## config.mk

```make
export PLATFORM = ihp-sg13g2
export DESIGN_NAME = dmem_port_arbiter
export DESIGN_NICKNAME = d
export VERILOG_FILES = /design/src/rtl/dmem_port_arbiter_pkg.sv /design/src/rtl/dmem_port_arbiter.sv
export SDC_FILE = /design/constraint.sdc
export NUM_CORES = 1
export LEC_CHECK = 0
export BUFFER_PORTS_ARGS = -buffer_cell sg13g2_buf_4
export CORE_MARGIN = 20
export CORE_UTILIZATION = 34
export DETAILED_ROUTE_END_ITERATION = 7
export HOLD_SLACK_MARGIN = 0.05
export PLACE_DENSITY = 0.92
export SYNTH_ARGS = -nofsm -noshare
export SYNTH_HDL_FRONTEND = slang
export SYNTH_SLANG_ARGS = --single-unit
```

## constraint.sdc

```tcl
create_clock -name clk -period 1.2 [get_ports clk]
set_input_delay 0.06 -clock clk [delete_from_list [all_inputs] [get_ports clk]]
set_output_delay 0.06 -clock clk [all_outputs]
set_load 0.02 [all_outputs]
```

## src/rtl/dmem_port_arbiter_pkg.sv

```systemverilog
// dmem_port_arbiter_pkg: shared types for the data-memory port arbiter
package dmem_port_arbiter_pkg;
  typedef enum logic {OWN_C, OWN_B} owner_t;
  typedef enum logic {RR, LOCKED} arb_state_t;
endpackage

```

## src/rtl/dmem_port_arbiter.sv

```systemverilog
// dmem_port_arbiter: shares one data-memory port between core (C) and bootloader (B)
module dmem_port_arbiter
  import dmem_port_arbiter_pkg::*;
#(
  parameter int ADDR_WIDTH = 10,
  parameter int DATA_WIDTH = 32,
  parameter int MAX_HOLD   = 16
) (
  input  logic                    clk,
  input  logic                    rst,
  input  logic                    c_req,
  input  logic                    c_we,
  input  logic [DATA_WIDTH/8-1:0] c_be,
  input  logic [ADDR_WIDTH-1:0]   c_addr,
  input  logic [DATA_WIDTH-1:0]   c_wdata,
  output logic                    c_gnt,
  output logic                    c_rvalid,
  output logic [DATA_WIDTH-1:0]   c_rdata,
  input  logic                    b_req,
  input  logic                    b_we,
  input  logic [DATA_WIDTH/8-1:0] b_be,
  input  logic [ADDR_WIDTH-1:0]   b_addr,
  input  logic [DATA_WIDTH-1:0]   b_wdata,
  output logic                    b_gnt,
  output logic                    b_rvalid,
  output logic [DATA_WIDTH-1:0]   b_rdata,
  input  logic                    b_lock,
  output logic                    mem_en,
  output logic                    mem_we,
  output logic [DATA_WIDTH/8-1:0] mem_be,
  output logic [ADDR_WIDTH-1:0]   mem_addr,
  output logic [DATA_WIDTH-1:0]   mem_din,
  input  logic [DATA_WIDTH-1:0]   mem_dout
);
  localparam int HW = $clog2(MAX_HOLD + 1);
  localparam logic [HW-1:0] HMAX = HW'(MAX_HOLD);
  localparam logic [HW-1:0] HONE = HW'(1);
  arb_state_t state, state_nx;
  owner_t last_gnt, rd_own;
  logic [HW-1:0] hold_cnt, hold_nx;
  logic rd_pend, force_c;
  // grant selection, memory mux, read-data steering and next-state
  always_comb begin
    force_c  = state == LOCKED && c_req && hold_cnt == HMAX;
    b_gnt    = state == LOCKED ? b_req && !force_c : b_req && !(c_req && last_gnt == OWN_B);
    c_gnt    = c_req && !b_gnt;
    mem_en   = c_gnt || b_gnt;
    mem_we   = c_gnt ? c_we : b_gnt && b_we;
    mem_be   = c_gnt ? c_be : b_gnt ? b_be : '0;
    mem_addr = c_gnt ? c_addr : b_gnt ? b_addr : '0;
    mem_din  = c_gnt ? c_wdata : b_gnt ? b_wdata : '0;
    c_rvalid = rd_pend && rd_own == OWN_C;
    b_rvalid = rd_pend && rd_own == OWN_B;
    c_rdata  = c_rvalid ? mem_dout : '0;
    b_rdata  = b_rvalid ? mem_dout : '0;
    state_nx = state == LOCKED ? (b_lock ? LOCKED : RR) : (b_gnt && b_lock ? LOCKED : RR);
    hold_nx  = state == RR ? (b_gnt && b_lock && c_req ? HONE : '0)
             : !b_lock || force_c ? '0
             : b_gnt && c_req && hold_cnt != HMAX ? hold_cnt + HONE : hold_cnt;
  end
  // arbitration state, starvation counter and one-cycle read tracker
  always_ff @(posedge clk or posedge rst)
    if (rst) begin
      state    <= RR;
      last_gnt <= OWN_B;
      hold_cnt <= '0;
      rd_pend  <= 1'b0;
      rd_own   <= OWN_C;
    end else begin
      state    <= state_nx;
      hold_cnt <= hold_nx;
      if (mem_en) last_gnt <= b_gnt ? OWN_B : OWN_C;
      rd_pend  <= mem_en && !mem_we;
      rd_own   <= b_gnt ? OWN_B : OWN_C;
    end
endmodule

```

==> impl_metrics.toml, run 1 <==
[outcome]
status = "finished, violations left"
violations = "setup timing"

[clocking]
cts_tree = "done"
worstSkewPairLatency_ps = 170
ctsRootBufferMaster = "buf_4"
cts_max_level = 1
clkSinkCount = 9
clk_pin_slew_ps = 40
cts-buffers-inserted = 3
cts.path.max_buffers = 2

[power_and_ir_drop]
p_per_area_mw_per_mm2 = 239
ir_worst_vdd_mv = 7.87
p_leak_nw = 157

[floorplanning]
fp-row-count = 23
die_x_um = 131
die_y_um = 131
die_area_mm2 = 0.0172
start_util_pct = 35.7
ioPinCount = 247
taps = 0
coreArea_mm2 = 0.00789

[global_routing]
antenna_found_initial = 0
overflow = 0
track_usage_pct = 12.7
grt_pass1_wl_um = 23600
grt_pass1_vias = 2886
grt_max_degree = 9

[placement]
hpwl_um = 14200
placed_area_mm2 = 0.00656
io_buffer_count = 246
place_congestion = 0.640
placedCellCount = 554

[logic_synthesis]
ys.flop_type = "dfrbpq_1"
syn_avg_cell_area_um2 = 9.79
synth_warnings = 1
synth_cells = 288
ys_types = 24
ys_ff_latch = 9
syn_area_mm2 = 0.00282
synth-seq-area-share_pct = 15.6
synth.area.top_cells = "o21ai_1 (31%), and2_1 (21%), dfrbpq_1 (16%)"
syn-num-nets = 419
synth_top_area_share_pct = 31.2
synth_area_leader_cell = "o21ai_1"

[routing]
wirelength_um = 17400
post-route-drc-count = 0
drt_iter0_drc = 283
num_vias = 3095
firstDrtPassIters = 5
wl_per_cell_um = 30.4
antenna_left = 0
via_per_inst = 5.40

[critical_path]
start_kind = "flip-flop"
cp_num_buf_inv = 4
crit_path_end_kind = "primary output"
path_delay_family = "buffers and inverters"
worst_ep_arrival_time_ps = 1230
cpMaxStageDelayCell = "dfrbpq_2"
path_max_fanout = 8
critical_path.cell_chain = "nand2_1 -> nor4_2 -> buf_2 -> buf_8 -> buf_8 -> o21ai_1 -> o21ai_1 -> buf_4"
cp_slowest_stage_delay_ps = 200
required_ps = 1140
crit_type = "flip-flop to primary output"

[final_layout]
most-common-layout-cells = "buf_4 (252), o21ai_1 (97), and2_1 (65)"
mostFrequentLayoutCell = "buf_4"
instances_no_fill = 573
nets = 705
antennaDiodeCount = 0
design_area_mm2 = 0.00699
drive_gt1_share_pct = 48.7
syn2layout_area_growth_pct = 148

[timing]
setup_viol = 46
fin_crit_sh_pct = 108
drv_fanout = 0
tns_ps = -2170
max_freq_mhz = 774
relSlewSlack_pct = 90.6
slew_viol_final = 0
setup_slack_ps = -91.6
hold_viol = 0
clock-skew-final_ps = 3.49
final.min_clock_period_ps = 1290
worst_pin_slew_ps = 237
rsz0062_at_grt = "true"

[hold_path]
min_path_type = "input port to flip-flop"

[flow_run]
drv_cap = 0
==> cell usage after synthesis, types with 3 or more instances <==
cell type  instances
or2_1              4
nand4_1            3
buf_2              5
nand2_1            5
and2_1            65
nor2_1             6
buf_1             17
xnor2_1            3
nor2b_1            3
dfrbpq_1           9
o21ai_1           97
inv_1             54
==> state kept, by name (all words and copies together), names as in the netlist <==
| register | cells |
|---|---|
| hold_cnt | 5 |
| last_gnt | 1 |
| rd_own | 1 |
| rd_pend | 1 |
| state | 1 |
==> through the flow <==
stage,utilization [%],hold WS (ps),setup WS [ps],power (W)
global placement,83.1,221,52.5,0.00142
CTS,86.6,51.7,-39.6,0.00162
finish,88.7,139,-91.6,0.00167
global route,88.7,135,-173,0.00174
detailed placement,83.1,227,19.4,0.00144
floorplan,-,150,131,0.000814
==> area by class of cell <==
class / count / area (um^2)
Fill cell: 260 / 893
Multi-Input combinational cell: 200 / 1860
Inverter: 54 / 294
Clock buffer: 3 / 43.5
Clock inverter: 1 / 5.44
Sequential cell: 9 / 445
Timing Repair Buffer: 306 / 4350
==> logic make-up after synthesis <==
logic type / Yosys count / synth area share, %
compound gates: 100 / 32.3
simple gates: 95 / 30.8
buf+inv: 79 / 18.6
flops: 9 / 15.6
xor+xnor: 4 / 2.06
mux: 1 / 0.644
==> final timing paths <==
path,start,endpoint,slack [ps],depth (start not counted)
max,state$_DFF_PP0_,mem_din[12],-90,8
min,c_we,rd_pend$_DFF_PP0_,140,3
min in group asynchronous,rst,state$_DFF_PP0_,210,2
max in group asynchronous,rst,hold_cnt[3]$_DFFE_PP0P_,780,3
min reg2reg,last_gnt$_DFFE_PP1P_,last_gnt$_DFFE_PP1P_,340,2
max reg2reg,hold_cnt[1]$_DFFE_PP0P_,hold_cnt[0]$_DFFE_PP0P_,130,5
==> power by group <==
part | total [W] | internal [W] | switching (W)
clock network | 0.000162 | 0.0000941 | 0.0000678
registers | 0.000427 | 0.000421 | 0.00000536
logic | 0.00109 | 0.000590 | 0.000496
total | 0.00167 | 0.00111 | 0.000569
==> timing repair <==
action	in CTS	in global routing
hold endpoints to repair	0	1
setup buffers	7	9
gates resized for setup	26	13
gates cloned	0	0
endpoints found under the setup margin	45	48
pin swaps	16	19
hold buffers	0	1
==> per-layer routing <==
| metal | routed length, um | track usage [%] | up-vias |
|---|---|---|---|
| Metal4 | 993 | 0 | 8 |
| Metal3 | 8030 | 20.7 | 160 |
| Metal5 | 64 | 0 | - |
| Metal1 | - | - | 1494 |
| Metal2 | 8310 | 31.4 | 1433 |
==> worst register-to-register path, stage by stage, from the launching register on <==
cell      delay (ps)
dfrbpq_1         190
buf_1            120
nor4_1           250
a21o_1           170
nand4_1          110
and3_1           110
(Power assumes the default switching activity.)
==> inputs of run 2 (changes only) <==
- REMOVE_ABC_BUFFERS: not set -> 1
- SKIP_CTS_REPAIR_TIMING: not set -> 1
==> run 2 against run 1 <==
Effect of this change:
- the flow still finishes with violations (setup timing)
- setup slack lost 140 ps
- wire length grew 11%
- clock power grew 2%
- via count grew 5.2%
- sequential power is essentially flat
- core utilization grew 2.3 points
- clock-buffer cell count is the same
- fmax shrank 9.5%
- non-clock buffer count grew 4
- sequential share of layout area shrank 0.11 points
- global-route usage shrank 0.32 points
==> impl_metrics.toml, run 2 (synthesis gave the netlist of run 1 again) <==
[final_layout]
antennaDiodeCount = 0
most-common-layout-cells = "buf_4 (253), o21ai_1 (97), and2_1 (65)"
largest_register_ffs = 5
mostFrequentLayoutCell = "buf_4"
postLayoutCoreUtil_pct = 91.0
nets = 709
drive_gt1_share_pct = 50.3
largest_register = "hold_cnt"
instances_no_fill = 577
syn2layout_area_growth_pct = 155

[floorplanning]
die_x_um = 131
fp-row-count = 23
start_util_pct = 35.7
die_area_mm2 = 0.0172
ioPinCount = 247
taps = 0
die_y_um = 131
coreArea_mm2 = 0.00789

[power_and_ir_drop]
p_leak_nw = 159
ir_worst_vdd_mv = 3.92
power_frac_comb_pct = 66.2
switching_share_pct = 34.5
p_sw_w = 0.000607
seq_power_share_pct = 24.3
p_per_area_mw_per_mm2 = 245
power_frac_clock_pct = 9.5
p_int_w = 0.00115

[timing]
clock-skew-final_ps = 1.74
relSlewSlack_pct = 88.9
worst_pin_slew_ps = 277
holdWs_ps = 146
drv_fanout = 0
setup_slack_ps = -227
rsz0062_at_grt = "true"
final.min_clock_period_ps = 1430
hold_viol = 0
fin_crit_sh_pct = 119
max_freq_mhz = 701
setup_viol = 50
slew_viol_final = 0

[routing]
post-route-drc-count = 0
dr_wl_metal4_um = 1280
firstDrtPassIters = 4
num_vias = 3255
wl_metal3_um = 10400
drt_iter0_drc = 309
wl_per_cell_um = 33.4
via_per_inst = 5.64
wirelength_um = 19300
antenna_left = 0
drt-metal2-wl_um = 7600

[global_routing]
track_usage_pct = 12.4
grt_pass1_wl_um = 22700
grt_pass1_vias = 2789
grt_max_degree = 9
grt_use_metal3_pct = 24.3
grtUsagemetal4_pct = 0.163
antenna_found_initial = 0
busiest_layer = "Metal2"
grt_use_metal2_pct = 24.9
overflow = 0

[placement]
placedCellCount = 554
dp_slack_ps = -130
io_buffer_count = 246
hpwl_um = 15000
place_congestion = 0.674

[hold_path]
min_path_type = "input port to flip-flop"

[flow_run]
drv_cap = 0

[clocking]
cts-buffers-inserted = 3
cts.path.max_buffers = 2
ctsRootBufferMaster = "buf_4"
clkSinkCount = 9
cts_max_level = 1
worstSkewPairLatency_ps = 170
cts_tree = "done"
clk_pin_slew_ps = 40

[outcome]
violations = "setup timing"
status = "finished, violations left"

[critical_path]
path_max_fanout = 7
worst_ep_arrival_time_ps = 1370
crit_type = "flip-flop to primary output"
crit_path_end_kind = "primary output"
start_kind = "flip-flop"
required_ps = 1140
## run 2: cell types whose count changed in the layout (fill, tap and decap cells not counted)
cell,before,now
inv_8,0,1
nor2b_2,0,1
inv_1,55,54
buf_16,1,7
buf_2,6,12
dfrbpq_2,2,4
buf_1,33,31
dfrbpq_1,7,5
buf_4,252,253
nor2b_1,3,2
or2_1,4,3
or2_2,0,1
buf_8,16,9
## run 2: per-stage QoR
step           area [um^2]  TNS, ps  power, W
2_1_floorplan         2590   -66500  0.000788
3_3_place_gp          6590        0   0.00143
3_5_place_dp          6600    -1800   0.00145
4_1_cts               6650    -9360   0.00162
5_1_grt               7180    -9340   0.00182
6_report              7180    -6830   0.00176
## run 2: layer usage
layer | share of wire [%] | up-vias
Metal5 | 0.047 | -
Metal2 | 39 | 1540
Metal3 | 54 | 210
Metal1 | - | 1501
Metal4 | 6.6 | 4
## run 2: critical path, stage by stage (launching register included)
cell and delay (ps):
dfrbpq_2 210, or2_1 120, o21ai_1 90, or2_2 190
buf_2 100, buf_8 90, buf_8 80, o21ai_1 160
buf_4 160
## run 2: power groups by stage
stage	Clock, W	Combinational [W]	Sequential [W]
2_1_floorplan	0	0.000359	0.000429
3_3_place_gp	0	0.00100	0.000429
3_5_place_dp	0	0.00103	0.000429
4_1_cts	0.000165	0.00103	0.000425
5_1_grt	0.000178	0.00121	0.000428
6_report	0.000166	0.00116	0.000428
## run 2: final timing paths
kind                                  from                 endpoint  cells after the start  slack (ps)
max                        state$_DFF_PP0_              mem_addr[9]                      8        -230
min                                   b_we        rd_pend$_DFF_PP0_                      3         150
max reg2reg                state$_DFF_PP0_        rd_pend$_DFF_PP0_                      7         -30
min reg2reg                state$_DFF_PP0_          state$_DFF_PP0_                      3         400
max in group asynchronous              rst  hold_cnt[3]$_DFFE_PP0P_                      3         790
min in group asynchronous              rst  hold_cnt[0]$_DFFE_PP0P_                      2         160
## run 2: layout make-up
| type | count | area [um^2] |
|---|---|---|
| clock buffers | 3 | 43.5 |
| clock inverters | 1 | 5.44 |
| fillers | 207 | 709 |
| inverters | 54 | 307 |
| multi-input cells | 200 | 1870 |
| flip-flops and latches | 9 | 448 |
| repair buffers | 310 | 4510 |
